### config.mk
export PLATFORM = asap7
export DESIGN_NAME = ahb_fifo_rd_slave
export DESIGN_NICKNAME = d
export VERILOG_FILES = /design/src/rtl/ahb_pkg.sv /design/src/rtl/ahb_fifo_rd_regs.sv /design/src/rtl/ahb_fifo_rd_slave.sv
export SDC_FILE = /design/constraint.sdc
export NUM_CORES = 1
export LEC_CHECK = 0
export BUFFER_PORTS_ARGS = -buffer_cell BUFx4_ASAP7_75t_R
export CORE_UTILIZATION = 39
export CORNER = TC
export DETAILED_ROUTE_END_ITERATION = 10
export PLACE_DENSITY = 0.84
export SLEW_MARGIN = 20
export SYNTH_ARGS = -nofsm -noshare
export SYNTH_HDL_FRONTEND = slang
export SYNTH_SLANG_ARGS = --single-unit
### constraint.sdc
# times in ps, capacitances in fF
create_clock -name HCLK -period 370 [get_ports HCLK]
set_input_delay 37 -clock HCLK [delete_from_list [all_inputs] [get_ports HCLK]]
set_output_delay 37 -clock HCLK [all_outputs]
set_load 10 [all_outputs]
### src/rtl/ahb_pkg.sv
// Shared definitions for the AHB-Lite FIFO read slave.
// Contents: HTRANS encodings, HRESP codes, word offsets of the register map
// (HADDR[3:2]), the slave FSM state type and a helper that flags illegal
// accesses.
package ahb_pkg;

  localparam logic [1:0] HTRANS_NONSEQ = 2'b10;
  localparam logic [1:0] HTRANS_SEQ    = 2'b11;

  localparam logic HRESP_OKAY  = 1'b0;
  localparam logic HRESP_ERROR = 1'b1;

  // Word index of each register (HADDR[3:2])
  localparam logic [1:0] REG_DATA   = 2'd0;
  localparam logic [1:0] REG_STATUS = 2'd1;
  localparam logic [1:0] REG_CTRL   = 2'd2;
  localparam logic [1:0] REG_RSVD   = 2'd3;

  typedef enum logic [2:0] {
    ST_IDLE,
    ST_POP,
    ST_DATA,
    ST_WAIT,
    ST_ERR1,
    ST_ERR2
  } state_e;

  // DATA and STATUS are read-only; the reserved slot rejects everything.
  function automatic logic is_err_access(input logic [1:0] idx, input logic wr);
    return (idx == REG_RSVD) || (wr && (idx != REG_CTRL));
  endfunction

endpackage

### src/rtl/ahb_fifo_rd_regs.sv
// CTRL / STATUS storage for the AHB FIFO read slave.
// Ports:
//   clk_i, rst_n_i      clock, async active-low reset
//   ctrl_wr_i           CTRL write strobe (data phase)
//   wdata_i[1:0]        CTRL write data: bit0 BLOCK, bit1 clear stickies
//   underflow_set_i     non-blocking read found the FIFO empty
//   timeout_set_i       blocking read gave up (timeout build only)
//   fifo_empty_i        live FIFO empty flag, reported in STATUS bit0
//   block_o             current BLOCK bit
//   status_o, ctrl_o    read views of STATUS and CTRL
// Optional feature macro: AHB_FIFO_RD_TIMEOUT_EN (timeout sticky present).
module ahb_fifo_rd_regs (
  input  logic        clk_i,
  input  logic        rst_n_i,
  input  logic        ctrl_wr_i,
  input  logic [1:0]  wdata_i,
  input  logic        underflow_set_i,
  input  logic        timeout_set_i,
  input  logic        fifo_empty_i,
  output logic        block_o,
  output logic [31:0] status_o,
  output logic [31:0] ctrl_o
);

  logic block_q, block_d;
  logic underflow_q, underflow_d;
  logic timeout_sticky;
  logic clr;

  assign clr = ctrl_wr_i & wdata_i[1];

  always_comb begin
    block_d = block_q;
    if (ctrl_wr_i) block_d = wdata_i[0];
    // A set arriving in the clearing cycle must not be lost.
    underflow_d = underflow_set_i | (underflow_q & ~clr);
  end

  always_ff @(posedge clk_i or negedge rst_n_i) begin
    if (!rst_n_i) begin
      block_q     <= 1'b0;
      underflow_q <= 1'b0;
    end else begin
      block_q     <= block_d;
      underflow_q <= underflow_d;
    end
  end

`ifdef AHB_FIFO_RD_TIMEOUT_EN
  logic timeout_q, timeout_d;

  assign timeout_d = timeout_set_i | (timeout_q & ~clr);

  always_ff @(posedge clk_i or negedge rst_n_i) begin
    if (!rst_n_i) timeout_q <= 1'b0;
    else          timeout_q <= timeout_d;
  end

  assign timeout_sticky = timeout_q;
`else
  logic unused_timeout_set;
  assign unused_timeout_set = timeout_set_i;
  assign timeout_sticky     = 1'b0;
`endif

  assign block_o  = block_q;
  assign status_o = {29'b0, timeout_sticky, underflow_q, fifo_empty_i};
  assign ctrl_o   = {31'b0, block_q};

endmodule

### src/rtl/ahb_fifo_rd_slave.sv
// AHB-Lite slave exposing a FIFO consumer port as a read-popping DATA
// register, plus STATUS and CTRL registers.
// Ports: HCLK/HRESETn (clock, async active-low reset), AHB-Lite slave
// inputs HSEL/HADDR/HTRANS/HWRITE/HSIZE/HREADY/HWDATA, outputs
// HRDATA/HREADYOUT/HRESP, FIFO side fifo_empty/fifo_rd_en/fifo_rd_data.
// Optional feature macro: AHB_FIFO_RD_TIMEOUT_EN (bounded blocking reads).
//
// state | meaning
// IDLE  | no data phase, or zero-wait STATUS/CTRL data phase
// POP   | first DATA-read cycle: pop if data, else underflow or block
// DATA  | popped word on HRDATA, transfer completes
// WAIT  | blocking read stalled on an empty FIFO
// ERR1  | ERROR response, first cycle (HREADYOUT low)
// ERR2  | ERROR response, second cycle (HREADYOUT high)
module ahb_fifo_rd_slave
  import ahb_pkg::*;
#(
  parameter int FIFO_W  = 4,
  parameter int TIMEOUT = 16
) (
  input  logic              HCLK,
  input  logic              HRESETn,
  input  logic              HSEL,
  input  logic [7:0]        HADDR,
  input  logic [1:0]        HTRANS,
  input  logic              HWRITE,
  input  logic [2:0]        HSIZE,
  input  logic              HREADY,
  input  logic [31:0]       HWDATA,
  output logic [31:0]       HRDATA,
  output logic              HREADYOUT,
  output logic              HRESP,
  input  logic              fifo_empty,
  output logic              fifo_rd_en,
  input  logic [FIFO_W-1:0] fifo_rd_data
);

  state_e      state_q, state_d;
  logic [1:0]  idx_q;
  logic        wr_q;
  logic        reg_acc_q;
  logic        accept;
  logic        err_a;
  state_e      start_st;
  logic        underflow_set;
  logic        timeout_hit;
  logic        ctrl_wr;
  logic        block;
  logic [31:0] status_rd, ctrl_rd;

  logic unused_bus;
  assign unused_bus = ^{HSIZE, HADDR[7:4], HADDR[1:0], HWDATA[31:2]};

  assign accept = HSEL & HREADY & ((HTRANS == HTRANS_NONSEQ) | (HTRANS == HTRANS_SEQ));
  assign err_a  = is_err_access(HADDR[3:2], HWRITE);

  // Where a newly accepted address phase sends the FSM.
  always_comb begin
    start_st = ST_IDLE;
    if (accept) begin
      if (err_a)                        start_st = ST_ERR1;
      else if (HADDR[3:2] == REG_DATA)  start_st = ST_POP;
    end
  end

  always_ff @(posedge HCLK or negedge HRESETn) begin
    if (!HRESETn) begin
      state_q   <= ST_IDLE;
      idx_q     <= 2'd0;
      wr_q      <= 1'b0;
      reg_acc_q <= 1'b0;
    end else begin
      state_q   <= state_d;
      reg_acc_q <= accept & ~err_a & (HADDR[3:2] != REG_DATA);
      if (accept) begin
        idx_q <= HADDR[3:2];
        wr_q  <= HWRITE;
      end
    end
  end

`ifdef AHB_FIFO_RD_TIMEOUT_EN
  logic [7:0] tmo_q, tmo_d;

  always_ff @(posedge HCLK or negedge HRESETn) begin
    if (!HRESETn) tmo_q <= 8'd0;
    else          tmo_q <= tmo_d;
  end
`else
  logic [7:0] unused_timeout;
  assign unused_timeout = 8'(TIMEOUT);
`endif

  always_comb begin
    state_d       = state_q;
    underflow_set = 1'b0;
    timeout_hit   = 1'b0;
`ifdef AHB_FIFO_RD_TIMEOUT_EN
    tmo_d         = tmo_q;
`endif
    case (state_q)
      ST_IDLE: state_d = start_st;
      ST_POP: begin
        if (!fifo_empty) begin
          state_d = ST_DATA;
        end else if (!block) begin
          underflow_set = 1'b1;
          state_d       = start_st;
        end else begin
`ifdef AHB_FIFO_RD_TIMEOUT_EN
          // This cycle is already the first wait state; the counter holds
          // the WAIT cycles still allowed.
          if (TIMEOUT == 1) begin
            timeout_hit = 1'b1;
            state_d     = ST_ERR1;
          end else begin
            tmo_d   = 8'(TIMEOUT - 1);
            state_d = ST_WAIT;
          end
`else
          state_d = ST_WAIT;
`endif
        end
      end
      ST_DATA: state_d = start_st;
      ST_WAIT: begin
        if (!fifo_empty) begin
          state_d = ST_POP;
        end else begin
`ifdef AHB_FIFO_RD_TIMEOUT_EN
          if (tmo_q <= 8'd1) begin
            timeout_hit = 1'b1;
            state_d     = ST_ERR1;
          end else begin
            tmo_d = tmo_q - 8'd1;
          end
`endif
        end
      end
      ST_ERR1: state_d = ST_ERR2;
      ST_ERR2: state_d = start_st;
      default: state_d = ST_IDLE;
    endcase
  end

  always_comb begin
    HREADYOUT  = 1'b1;
    HRESP      = HRESP_OKAY;
    HRDATA     = 32'd0;
    fifo_rd_en = 1'b0;
    case (state_q)
      ST_IDLE: begin
        if (reg_acc_q && !wr_q)
          HRDATA = (idx_q == REG_STATUS) ? status_rd : ctrl_rd;
      end
      ST_POP: begin
        fifo_rd_en = ~fifo_empty;
        HREADYOUT  = fifo_empty & ~block;
      end
      ST_DATA: HRDATA = 32'(fifo_rd_data);
      ST_WAIT: HREADYOUT = 1'b0;
      ST_ERR1: begin
        HREADYOUT = 1'b0;
        HRESP     = HRESP_ERROR;
      end
      ST_ERR2: HRESP = HRESP_ERROR;
      default: ;
    endcase
  end

  // reg_acc_q only ever points at STATUS or CTRL, and STATUS writes error out.
  assign ctrl_wr = reg_acc_q & wr_q & (idx_q == REG_CTRL);

  ahb_fifo_rd_regs u_regs (
    .clk_i           (HCLK),
    .rst_n_i         (HRESETn),
    .ctrl_wr_i       (ctrl_wr),
    .wdata_i         (HWDATA[1:0]),
    .underflow_set_i (underflow_set),
    .timeout_set_i   (timeout_hit),
    .fifo_empty_i    (fifo_empty),
    .block_o         (block),
    .status_o        (status_rd),
    .ctrl_o          (ctrl_rd)
  );

endmodule

==> results of run 1 <==
## registers in the layout, indices dropped and copies added, names as in the netlist
signal / flops
reg_acc_q: 1
idx_q: 2
wr_q: 1
u_regs.underflow_q: 1
state_q: 3
u_regs.block_o: 1
## cells by family after synthesis
| logic type | after synthesis |
|---|---|
| buf+inv | 40 |
| flops | 9 |
| compound gates | 17 |
| simple gates | 29 |
| other cells | 2 |
## metal layers
layer / part of all wire (%) / vias to the layer above / global-route usage, %
M1: - / 319 / -
M2: 37 / 398 / 10.6
M3: 39 / 68 / 7.88
M4: 17 / 19 / 3.90
M5: 5.5 / 0 / 1.66
M6: 0 / 0 / 0
M7: 0 / - / 0
## worst register-to-register path: stages (launching register included)
cell	delay [ps]
DFFASRHQNx1_ASAP7_75t_R	81
INVx1_ASAP7_75t_R	23
AND2x4_ASAP7_75t_R	26
OA211x2_ASAP7_75t_R	31
OR3x1_ASAP7_75t_R	29
## layout make-up
| cell class | count | area [um2] |
|---|---|---|
| Clock buffer | 4 | 0.292 |
| Fill cell | 152 | 12.9 |
| Inverter | 11 | 0.481 |
| Multi-Input combinational cell | 46 | 4.52 |
| Sequential cell | 9 | 3.41 |
| Tap cell | 38 | 1.11 |
| Tie cell | 37 | 1.62 |
| Timing Repair Buffer | 22 | 2.22 |
## through the flow
stage / util (%) / instance area [um2] / setup slack [ps] / std cells / hold WS (ps)
finish: 51.3 / 13.6 / 65.7 / 167 / 8.99
CTS: 51.3 / 13.6 / 67.9 / 167 / 10.2
global route: 51.3 / 13.6 / 62.1 / 167 / 8.90
floorplan: - / 12.2 / 127 / 132 / 15.8
global placement: 49.9 / 13.3 / 114 / 162 / 39.5
detailed placement: 49.9 / 13.3 / 115 / 162 / 39.6
## power by group through the flow
stage / clock [uW] / combinational [uW] / sequential, uW
final: 21.1 / 94.0 / 45.7
after global placement: 0 / 93.4 / 46.2
after detailed placement: 0 / 93.9 / 46.1
after floorplan: 0 / 84.6 / 43.1
after global routing: 22.1 / 97.1 / 46.5
after CTS: 21.2 / 94.2 / 45.5
## path summary, 6_finish.rpt
| kind | end | slack (ps) | cells after the start |
|---|---|---|---|
| min in group HCLK | wr_q$_DFFE_PN0P_ | 29 | 2 |
| max in group asynchronous | u_regs.block_o$_DFFE_PN0P_ | 343 | 2 |
| setup reg to reg | state_q[2]$_DFFE_PN0P_ | 178 | 4 |
| hold / removal | state_q[1]$_DFFE_PN0P_ | 9 | 2 |
| hold reg to reg | wr_q$_DFFE_PN0P_ | 81 | 2 |
| setup / recovery | HRDATA[1] | 66 | 4 |
## cell usage after synthesis, types with 2 or more instances
master                   count  area share (%)
OA21x2_ASAP7_75t_R           4             3.8
OR3x1_ASAP7_75t_R            4             3.3
AND3x1_ASAP7_75t_R           5             4.1
OA211x2_ASAP7_75t_R          2             2.2
AO21x1_ASAP7_75t_R           6             4.9
NAND2x1_ASAP7_75t_R          3             2.5
BUFx2_ASAP7_75t_R           28              19
NOR2x1_ASAP7_75t_R           3             2.5
AO32x1_ASAP7_75t_R           2             2.2
DFFASRHQNx1_ASAP7_75t_R      9              32
INVx1_ASAP7_75t_R           11             4.5
OAI21x1_ASAP7_75t_R          2             2.2
AND2x2_ASAP7_75t_R           6             4.9
AND4x1_ASAP7_75t_R           2             1.9
## repair_timing
item,CTS,global route
gates resized for setup,0,0
endpoints found under the setup margin,0,0
hold buffers,1,0
hold endpoints to repair,9,0
==> metrics.log, run 1 <==
INFO  metric postSynthAreaPerCell = 0.110 um2
INFO  metric postCtsSetupRepairBufs = 0
INFO  metric grt_ovf = 0
INFO  metric netlist_area = approximately 11 um2
INFO  metric critical_path.top_delay_family = flip-flops
INFO  metric arrival_time_reported_for_the_critical_path_endpoint = 267 ps
INFO  metric route.m4.wl = about 35 um
INFO  metric cellInternalPower = between 70 and 80 uW
INFO  metric htree_num_levels = 1
INFO  metric drtPass1Iterations = 2
INFO  metric layout.cells.most_common_list = TIELOx1_ASAP7_75t_R, BUFx4_ASAP7_75t_R, INVx1_ASAP7_75t_R
INFO  metric totalNegativeSetupSlack = 0 ps
INFO  metric crit-reg2reg-launch = state_q[2]$_DFFE_PN0P_
INFO  metric synth_warnings = 1
INFO  metric synthDistinctLibCells = 24
INFO  metric combinationalPowerShare = between 50% and 60%
INFO  metric dieArea = about 52 um2
INFO  metric number_of_max_cap_violations = 0
INFO  metric postRouteWirelength = approximately 200 um
INFO  metric xor_and_xnor_fraction_of_the_mapped_netlist_area = 0%
INFO  metric final_nets = roughly 190
INFO  metric hold_viol_final = 0
INFO  metric simple_gate_fraction_of_synth_area = around 26%
INFO  metric startpoint = state_q[1]$_DFFE_PN0P_
INFO  metric timing.critical_path.to_type = primary output
INFO  metric synth_adder_area_share = 0%
INFO  metric drt-m2-wl = approximately 75 um
INFO  metric power.ir.vdd_worst = 4.66 mV
INFO  metric final.min_clock_period = 304 ps
INFO  metric post-dp-hpwl = roughly 180 um
INFO  metric synth_compound_area_share = 16.4%
INFO  metric most_common_cell_after_layout_fill_and_taps_aside = TIELOx1_ASAP7_75t_R
INFO  metric maxSlewViolCount = 0
INFO  metric async_flop_share = 100%
INFO  metric power.total = 161 uW
INFO  metric ioPinCount = 90
INFO  metric total_switching_power = just over 80 uW
INFO  metric ys_ff_latch = 9
INFO  metric worstPathCellList = AND5x1 > AND4x1 > AO21x1 > BUFx4
INFO  metric syn_inst = 97
INFO  metric unrepaired_setup_endpoints_after_global_routing = false
INFO  metric first_global_vias = around 780
INFO  metric portbufs = 21
INFO  metric insertedDiodeCount = 0
INFO  metric timing.fmax = between 3000 and 4000 MHz
INFO  metric combinational_family_with_the_most_area_after_synthesis = simple AND/OR/NAND/NOR gates
INFO  metric synth_top_flop_cell = DFFASRHQNx1_ASAP7_75t_R
INFO  metric grt_max_degree = 10
INFO  metric power.density = 11800 mW/mm2
INFO  metric final_layout_size_suffix_gt1_share = roughly a third
INFO  metric critical_path_buf_inv_count = 1
INFO  metric routed-wl-m3 = between 70 and 80 um
INFO  metric cp_slowest_stage_delay = ~90 ps
INFO  metric setup_viol_count_final = 0
INFO  metric core_region_area = between 20 and 30 um2
INFO  metric post-route-drc-count = 0
INFO  metric antenna_left = 0
INFO  metric avgRoutedWirePerCell = around 1.2 um
INFO  metric cts_inserted_buffers = 3
INFO  metric timing.max_slew.rel_slack = 75.3%
INFO  metric seqPwrFrac = between 20% and 30%
INFO  metric worst_skew_pair.late_latency = about 38 ps
INFO  metric cts_tree = done
INFO  metric status = complete, no violations
INFO  metric worst_slew_pin_slew = about 79 ps
INFO  metric worstSetupPathType = reg2out
INFO  metric hold_class = in2async
INFO  metric vertical_die_dimension = around 7.2 um
INFO  metric via_count = approximately 800
INFO  metric globalRouteTotalUtil = 4.80%
INFO  metric crit_required = 333 ps
INFO  metric die_w = between 7 and 8 um
INFO  metric first_iter_violations = 13
INFO  metric initial_core_util = between 40% and 50%
INFO  metric clk_pin_slew = about 20 ps
INFO  metric synth_sequential_area_ratio = a little under a third
INFO  metric p_leak = roughly 0.0097 uW
INFO  metric slowest_stage = DFFASRHQNx1_ASAP7_75t_R
INFO  metric site_rows = 19
INFO  metric min_period_over_period = between 80 and 90%
INFO  metric worst-path-max-fanout = 9
INFO  metric clock_skew = approximately 0.58 ps
INFO  metric area_growth_syn_to_layout = 27.7%
INFO  metric startpoint_type = flip-flop
INFO  metric gp_congestion = 0.470
INFO  metric grt_pass1_wl = between 300 and 400 um
INFO  metric detail_route.vias_per_cell = slightly below 5
INFO  metric cts.root.buffer_cell = BUFx2_ASAP7_75t_R
INFO  metric clock_sinks = 9
INFO  metric portion_of_total_power_attributed_to_the_clock_network = 13.1%
INFO  metric switching_share = between 50% and 60%
INFO  metric clock_path_buffers = 2
No activity file was read; power rests on OpenSTA's default activity.
==> inputs of run 2 (changes only) <==
--- a/config.mk
+++ b/config.mk
@@ -5,11 +5,12 @@
 export SDC_FILE = /design/constraint.sdc
 export NUM_CORES = 1
 export LEC_CHECK = 0
+export ABC_AREA = 1
 export BUFFER_PORTS_ARGS = -buffer_cell BUFx4_ASAP7_75t_R
-export CORE_UTILIZATION = 39
+export CORE_UTILIZATION = 38
 export CORNER = TC
 export DETAILED_ROUTE_END_ITERATION = 10
-export PLACE_DENSITY = 0.84
+export PLACE_DENSITY = 0.79
 export SLEW_MARGIN = 20
 export SYNTH_ARGS = -nofsm -noshare
 export SYNTH_HDL_FRONTEND = slang
==> constraint.sdc (replaced) <==
# times in ps, capacitances in fF
create_clock -name HCLK -period 295 [get_ports HCLK]
set_input_delay 29.5 -clock HCLK [delete_from_list [all_inputs] [get_ports HCLK]]
set_output_delay 29.5 -clock HCLK [all_outputs]
set_load 10 [all_outputs]
==> metrics.log, run 2 <==
INFO  metric status = complete, no violations
INFO  metric grt_ovf = 0 (unchanged)
INFO  metric async_flop_share = 100% (unchanged)
INFO  metric totalNegativeSetupSlack = 0 ps (unchanged)
INFO  metric cell_types_with_the_largest_area_share_after_synthesis = DFFASRHQNx1_ASAP7_75t_R, BUFx2_ASAP7_75t_R, NAND2x1_ASAP7_75t_R
INFO  metric simple_gate_fraction_of_synth_area = 35.9% (+10 points)
INFO  metric power.density = 15500 mW/mm2 (+32%)
INFO  metric final_core_util = 51.8% (+0.45 points)
INFO  metric worst-r2r-cell-count = 7 (+3)
INFO  metric power.ir.vdd_worst = 5.96 mV (+28%)
INFO  metric gp_congestion = 0.489 (+4.0%)
INFO  metric netlist_area = 11.8 um2 (+10%)
INFO  metric placement.setup.worst_slack = 36.8 ps (-77.9 ps)
INFO  metric slowest_stage = DFFASRHQNx1_ASAP7_75t_R
INFO  metric final_layout_size_suffix_gt1_share = 34.5% (+2.7 points)
INFO  metric crit_required = 266 ps (-68 ps)
INFO  metric timing.critical_path.to_type = primary output
INFO  metric final.min_clock_period = around 280 ps
INFO  metric detail_route.vias_per_cell = 4.41 (-8.5%)
INFO  metric number_of_flip_flops_in_the_largest_register = 3 (unchanged)
INFO  metric antenna_left = 0 (unchanged)
INFO  metric ff2ff_setup_slack = 87 ps (-91 ps)
INFO  metric postLayoutSetupSlackWorst = 11.2 ps (-54.6 ps)
INFO  metric max_flop_register = state_q
INFO  metric insertedDiodeCount = 0 (unchanged)
INFO  metric dr.max_layer_used = M5
INFO  metric timing.fmax = roughly 3500 MHz
INFO  metric die_w = 7.57 um (+4.6%)
INFO  metric synth_area_leader_cell = DFFASRHQNx1_ASAP7_75t_R
INFO  metric timing.max_slew.rel_slack = 76.7% (+1.4 points)
INFO  metric min_period_over_period = between 90% and 100%
INFO  metric worst-path-max-fanout = 4 (-5)
INFO  metric power.total = 239 uW (+49%)
INFO  metric grt_max_degree = 10 (unchanged)
INFO  metric dieArea = 57.3 um2 (+9.4%)
INFO  metric post-synth-top-count-cell = BUFx2_ASAP7_75t_R
INFO  metric synthTopCellsByCount = BUFx2_ASAP7_75t_R, NAND2x1_ASAP7_75t_R, DFFASRHQNx1_ASAP7_75t_R, INVx1_ASAP7_75t_R, NOR2x1_ASAP7_75t_R
INFO  metric cp_slowest_stage_delay = 78 ps (-12 ps)
INFO  metric synth_compound_area_share = 11.8% (-4.6 points)
INFO  metric layout.cells.most_common_list = TIELOx1_ASAP7_75t_R, BUFx4_ASAP7_75t_R, NAND2x1_ASAP7_75t_R
INFO  metric drt-m2-wl = 67 um (-11%)
INFO  metric via_count = 802 (-0.25%)
INFO  metric vertical_die_dimension = 7.57 um (+4.6%)
INFO  metric final_nets = 198 (+7.0%)
INFO  metric route.m4.wl = 25 um (-29%)
INFO  metric clock_skew = 2.07 ps (+1.49 ps)
INFO  metric worstSetupPathType = reg2out
INFO  metric xor_and_xnor_fraction_of_the_mapped_netlist_area = 0% (unchanged)
INFO  metric synth_top_flop_cell = DFFASRHQNx1_ASAP7_75t_R
INFO  metric worst_skew_pair.late_latency = 38 ps (about the same)
INFO  metric initial_core_util = 39.6% (-0.58 points)
INFO  metric hold_class = in2async
INFO  metric synthDistinctLibCells = 24 (unchanged)
INFO  metric site_rows = 20 (+1)
INFO  metric worst_slew_pin_slew = 74.4 ps (-4.61 ps)
INFO  metric netlist.area_leader.share = 29.0% (-3.0 points)
INFO  metric routed-wl-m3 = 82 um (+3.8%)
INFO  metric critical_path_buf_inv_count = 3 (+2)
INFO  metric htree_num_levels = 1 (unchanged)
INFO  metric startpoint = state_q[2]$_DFFE_PN0P_
INFO  metric post-route-drc-count = 0 (unchanged)
INFO  metric post-dp-hpwl = 183 um (+2.9%)
INFO  metric unrepaired_setup_endpoints_after_global_routing = false
INFO  metric maxSlewViolCount = 0 (unchanged)
INFO  metric worstPathCellList = INVx4 > NOR2x2 > NAND2x2 > INVx2 > NAND2x2 > AND3x4 > BUFx4f
INFO  metric crit-reg2reg-launch = state_q[2]$_DFFE_PN0P_
INFO  metric number_of_max_cap_violations = 0 (unchanged)
INFO  metric ys_ff_latch = 9 (unchanged)
INFO  metric syn_inst = 104 (+7.2%)
INFO  metric ioPinCount = 90 (unchanged)
INFO  metric worst_setup_path_endpoint = HREADYOUT
INFO  metric cts_tree = done
INFO  metric arrival_time_reported_for_the_critical_path_endpoint = 254 ps (-13 ps)
INFO  metric crit-reg2reg-capture = state_q[2]$_DFFE_PN0P_
INFO  metric first_iter_violations = 3 (-10)
INFO  metric hold_viol_final = 0 (unchanged)
INFO  metric first_global_vias = 843 (+8.5%)
INFO  metric most_common_cell_after_layout_fill_and_taps_aside = TIELOx1_ASAP7_75t_R
INFO  metric clock_path_buffers = 2 (unchanged)
INFO  metric cts.root.buffer_cell = BUFx2_ASAP7_75t_R
INFO  metric p_leak = 0.0115 uW (+19%)
INFO  metric portbufs = 21 (unchanged)
INFO  metric clock_sinks = 9 (unchanged)
INFO  metric critPathMostFrequentCell = NAND2x2_ASAP7_75t_R
INFO  metric setup_viol_count_final = 0 (unchanged)
INFO  metric core_region_area = 29.7 um2 (+12%)
INFO  metric grt_pass1_wl = 330 um (+1.2%)
INFO  metric clk_pin_slew = 17 ps (-3 ps)
INFO  metric startpoint_type = flip-flop
INFO  metric synth_adder_area_share = 0% (unchanged)
INFO  metric drtPass1Iterations = 2 (unchanged)
INFO  metric synth_warnings = 1 (unchanged)
INFO  metric postSynthAreaPerCell = 0.113 um2 (+2.8%)
INFO  metric critical_path.top_delay_family = simple AND/OR/NAND/NOR gates
INFO  metric synth_sequential_area_ratio = 29.0% (-3.0 points)
INFO  metric critical_path_depth = 7 (+3)
INFO  metric layout_top_registers = state_q (3), idx_q (2)
INFO  metric avgRoutedWirePerCell = 1.09 um (-9.6%)
INFO  metric combinational_family_with_the_most_area_after_synthesis = simple AND/OR/NAND/NOR gates
INFO  metric finalHoldWorstSlack = 4.19 ps (-4.81 ps)
INFO  metric postRouteWirelength = 198 um (-1.5%)
INFO  metric cts_inserted_buffers = 3 (unchanged)
INFO  metric globalRouteTotalUtil = 4.42% (-0.39 points)
INFO  metric area_growth_syn_to_layout = 30.7%
[run 2: cell types whose count changed after synthesis, moves of 3 or more]
cell                 previous run  this run
OAI21x1_ASAP7_75t_R             2         7
NAND2x2_ASAP7_75t_R             0         4
OR3x1_ASAP7_75t_R               4         1
NOR2x1_ASAP7_75t_R              3         9
OA21x2_ASAP7_75t_R              4         1
AND3x1_ASAP7_75t_R              5         1
NAND2x1_ASAP7_75t_R             3        11
[run 2: timing repair]
item,in CTS,in global routing
endpoints found under the hold margin,9,0
setup buffers,1,4
setup endpoints to repair,3,3
resized for setup,0,1
pin swaps,0,1
cloned,0,0
hold buffers,1,0
[run 2: area by class of cell]
class / count / area [um2]
clock buffer: 4 / 0.292
fill: 181 / 14.3
inverter: 12 / 0.627
multi-input combinational: 53 / 5.61
sequential: 9 / 3.41
tap: 40 / 1.17
tie: 37 / 1.62
timing repair buffer: 27 / 2.67
[run 2: where the power goes]
group | internal, uW | switching [uW] | total [uW]
clock | 13.7 | 11.8 | 25.4
combinational | 56.1 | 104 | 160
sequential | 40.8 | 13.1 | 53.8
total | 111 | 129 | 239
[run 2: worst min-delay path by stage]
stage / startpoint / endpoint / slack, ps / cells after the start
final: HRESETn / u_regs.underflow_q$_DFF_PN0_ / 4 / 2
after global routing: HRESETn / u_regs.underflow_q$_DFF_PN0_ / 2 / 2
after CTS: HRESETn / u_regs.underflow_q$_DFF_PN0_ / 3 / 2
after detailed placement: HRESETn / u_regs.underflow_q$_DFF_PN0_ / 32 / 1
after global placement: HRESETn / u_regs.underflow_q$_DFF_PN0_ / 32 / 1
after floorplan: HRESETn / idx_q[0]$_DFFE_PN0P_ / 8 / 0
[run 2: layer usage]
metal	GRT usage (%)	vias up
M7	0	-
M6	0	0
M5	3.78	0
M4	2.28	26
M3	7.60	64
M2	8.46	381
M1	-	331
[run 2: logic make-up after synthesis]
| kind of cell | count (synthesis) |
|---|---|
| simple gates | 40 |
| compound gates | 13 |
| flops | 9 |
| buf+inv | 40 |
| other cells | 2 |
[run 2: per-stage QoR]
| stage | area (um2) | std cells |
|---|---|---|
| 5_1_grt | 15.4 | 182 |
| 4_1_cts | 15.0 | 178 |
| 3_5_place_dp | 14.6 | 172 |
| 6_report | 15.4 | 182 |
| 3_3_place_gp | 14.6 | 172 |
| 2_1_floorplan | 13.3 | 139 |
==> inputs of run 3 (changes only) <==
==> constraint.sdc (replaced) <==
# times in ps, capacitances in fF
create_clock -name HCLK -period 320 [get_ports HCLK]
set_input_delay 32 -clock HCLK [delete_from_list [all_inputs] [get_ports HCLK]]
set_output_delay 32 -clock HCLK [all_outputs]
set_load 10 [all_outputs]
==> metrics.log, run 3 (synthesized netlist as in run 2, its figures left out) <==
INFO  metric postRouteWirelength = 194 um (-2.0%)
INFO  metric critPathMostFrequentCell = NAND2x2_ASAP7_75t_R
INFO  metric clock_sinks = 9 (unchanged)
INFO  metric globalRouteTotalUtil = 4.42% (unchanged)
INFO  metric portion_of_total_power_attributed_to_the_clock_network = 11.3% (+0.7 points)
INFO  metric final.min_clock_period = roughly 300 ps
INFO  metric power.total = 208 uW (-13%)
INFO  metric vertical_die_dimension = 7.57 um (unchanged)
INFO  metric design_area = 14.9 um2 (-2.9%)
INFO  metric avgRoutedWirePerCell = 1.10 um (+0.75%)
INFO  metric ioPinCount = 90 (unchanged)
INFO  metric seqPwrFrac = 24.2% (+1.7 points)
INFO  metric maxSlewViolCount = 0 (unchanged)
INFO  metric p_leak = 0.0107 uW (-6.7%)
INFO  metric post-route-drc-count = 0 (unchanged)
INFO  metric clk_pin_slew = 17 ps (about the same)
INFO  metric cellInternalPower = 92.5 uW (-16%)
INFO  metric core_region_area = 29.7 um2 (unchanged)
INFO  metric timing.critical_path.to_type = primary output
INFO  metric critical_path.top_delay_family = flip-flops
INFO  metric slowest_stage = DFFASRHQNx1_ASAP7_75t_R
INFO  metric cts_inserted_buffers = 3 (unchanged)
INFO  metric min_period_over_period = a little over nine tenths
INFO  metric most_common_cell_after_layout_fill_and_taps_aside = TIELOx1_ASAP7_75t_R
INFO  metric timing.max_slew.rel_slack = 76.9% (+0.19 points)
INFO  metric worst-r2r-cell-count = 6 (-1)
INFO  metric grt_pass1_wl = 330 um (unchanged)
INFO  metric layout.cells.most_common_list = TIELOx1_ASAP7_75t_R, BUFx4_ASAP7_75t_R, NAND2x1_ASAP7_75t_R
INFO  metric postCtsResizedCells = 0 (unchanged)
INFO  metric die_w = 7.57 um (unchanged)
INFO  metric total_placed_instance_area = 14.6 um2 (unchanged)
INFO  metric crit-reg2reg-capture = u_regs.underflow_q$_DFF_PN0_
INFO  metric drtPass1Iterations = 2 (unchanged)
INFO  metric worstPathCellList = INVx4 > NOR2x2 > NAND2x2 > INVx2 > NAND2x2 > AND3x4 > BUFx4
INFO  metric crit-reg2reg-launch = state_q[2]$_DFFE_PN0P_
INFO  metric area_growth_syn_to_layout = 26.9%
INFO  metric totalNegativeSetupSlack = 0 ps (unchanged)
INFO  metric switching_share = 55.6% (+1.8 points)
INFO  metric hold_viol_final = 0 (unchanged)
INFO  metric antenna_left = 0 (unchanged)
INFO  metric crit_required = 288 ps (+22 ps)
INFO  metric initial_core_util = 39.6% (unchanged)
INFO  metric cts_tree = done
INFO  metric critical_path_depth = 7 (unchanged)
INFO  metric site_rows = 20 (unchanged)
INFO  metric startpoint = state_q[2]$_DFFE_PN0P_
INFO  metric worst_slew_pin_slew = 73.8 ps (-0.613 ps)
INFO  metric final_nets = 193 (-2.5%)
INFO  metric number_of_flip_flops_in_the_largest_register = 3 (unchanged)
INFO  metric timing.fmax = 3290 MHz
INFO  metric via_count = 785 (-2.1%)
INFO  metric status = complete, no violations
INFO  metric total_switching_power = 116 uW (-10%)
INFO  metric worst_skew_pair.late_latency = 38 ps (about the same)
INFO  metric combinationalPowerShare = 64.5% (-2.4 points)
INFO  metric ff2ff_setup_slack = 121 ps (+35 ps)
INFO  metric detail_route.vias_per_cell = 4.44 (+0.65%)
INFO  metric layout_top_registers = state_q (3), idx_q (2)
INFO  metric cts.root.buffer_cell = BUFx2_ASAP7_75t_R
INFO  metric critical_path_buf_inv_count = 3 (unchanged)
INFO  metric setup_viol_count_final = 0 (unchanged)
INFO  metric first_iter_violations = 2 (-1)
INFO  metric insertedDiodeCount = 0 (unchanged)
INFO  metric hold_class = in2async
INFO  metric power.density = 13900 mW/mm2 (-10%)
INFO  metric postLayoutSetupSlackWorst = 15.7 ps (+4.54 ps)
INFO  metric finish.cell_count_without_fillers = 177 (-2.7%)
INFO  metric first_global_vias = 843 (unchanged)
INFO  metric gp_congestion = 0.489 (unchanged)
INFO  metric final_layout_size_suffix_gt1_share = 32.1% (-2.4 points)
INFO  metric placement.setup.worst_slack = 59.3 ps (+22.5 ps)
INFO  metric grt_ovf = 0 (unchanged)
INFO  metric grt_max_degree = 10 (unchanged)
INFO  metric unrepaired_setup_endpoints_after_global_routing = false
INFO  metric max_flop_register = state_q
INFO  metric arrival_time_reported_for_the_critical_path_endpoint = 272 ps (+18 ps)
INFO  metric post-place-cells = 172 (unchanged)
INFO  metric postCtsSetupRepairBufs = 0 (-1)
INFO  metric cts_hold_repair.buffers = 1 (unchanged)
INFO  metric power.ir.vdd_worst = 5.33 mV (-11%)
INFO  metric worstSetupPathType = reg2out
INFO  metric worst-path-max-fanout = 4 (unchanged)
INFO  metric portbufs = 21 (unchanged)
INFO  metric startpoint_type = flip-flop
INFO  metric clock_path_buffers = 2 (unchanged)
INFO  metric htree_num_levels = 1 (unchanged)
INFO  metric number_of_max_cap_violations = 0 (unchanged)
INFO  metric cp_slowest_stage_delay = 84 ps (+6 ps)
INFO  metric clock_skew = 2.24 ps (+0.168 ps)
INFO  metric dieArea = 57.3 um2 (unchanged)
INFO  metric worst_setup_path_endpoint = HREADYOUT
INFO  metric post-dp-hpwl = 183 um (unchanged)
INFO  metric fillers = 178 (-1.7%)
## run 3: how the worst min path moves through the flow
stage            start                      endpoint  slack [ps]  depth (start not counted)
2_1_floorplan  HRESETn          idx_q[0]$_DFFE_PN0P_          11                          0
3_3_place_gp   HRESETn  u_regs.underflow_q$_DFF_PN0_          34                          1
3_5_place_dp   HRESETn  u_regs.underflow_q$_DFF_PN0_          34                          1
4_1_cts        HRESETn  u_regs.underflow_q$_DFF_PN0_           6                          2
5_1_grt        HRESETn  u_regs.underflow_q$_DFF_PN0_           5                          2
6_report       HRESETn  u_regs.underflow_q$_DFF_PN0_           7                          2
## run 3: final cells by class
class / count / area, um2 / share of cell area (%)
multi-input combinational: 53 / 5.61 / 37.6
sequential: 9 / 3.41 / 22.8
timing repair buffer: 22 / 2.22 / 14.8
tie: 37 / 1.62 / 10.8
tap: 40 / 1.17 / 7.80
inverter: 12 / 0.627 / 4.20
clock buffer: 4 / 0.292 / 1.95
## run 3: power by group through the flow
stage	Sequential [uW]	Combinational (uW)	Clock, uW
after floorplan	50.1	117	0
after global placement	50.8	134	0
after detailed placement	51.2	135	0
after CTS	50.5	135	24.1
after global routing	51.1	139	25.2
final	50.4	134	23.5
## run 3: per-stage QoR
step / utilization, % / hold WS, ps
6_report: 50.2 / 6.76
5_1_grt: 50.2 / 4.59
4_1_cts: 50.2 / 5.83
3_5_place_dp: 49.0 / 34.4
3_3_place_gp: 49.0 / 34.1
2_1_floorplan: - / 10.8
## run 3: layer usage
| layer | GRT usage (%) | routed length (um) |
|---|---|---|
| M7 | 0 | 0 |
| M5 | 3.78 | 22 |
| M6 | 0 | 0 |
| M4 | 2.28 | 25 |
| M2 | 8.46 | 66 |
| M3 | 7.60 | 80 |
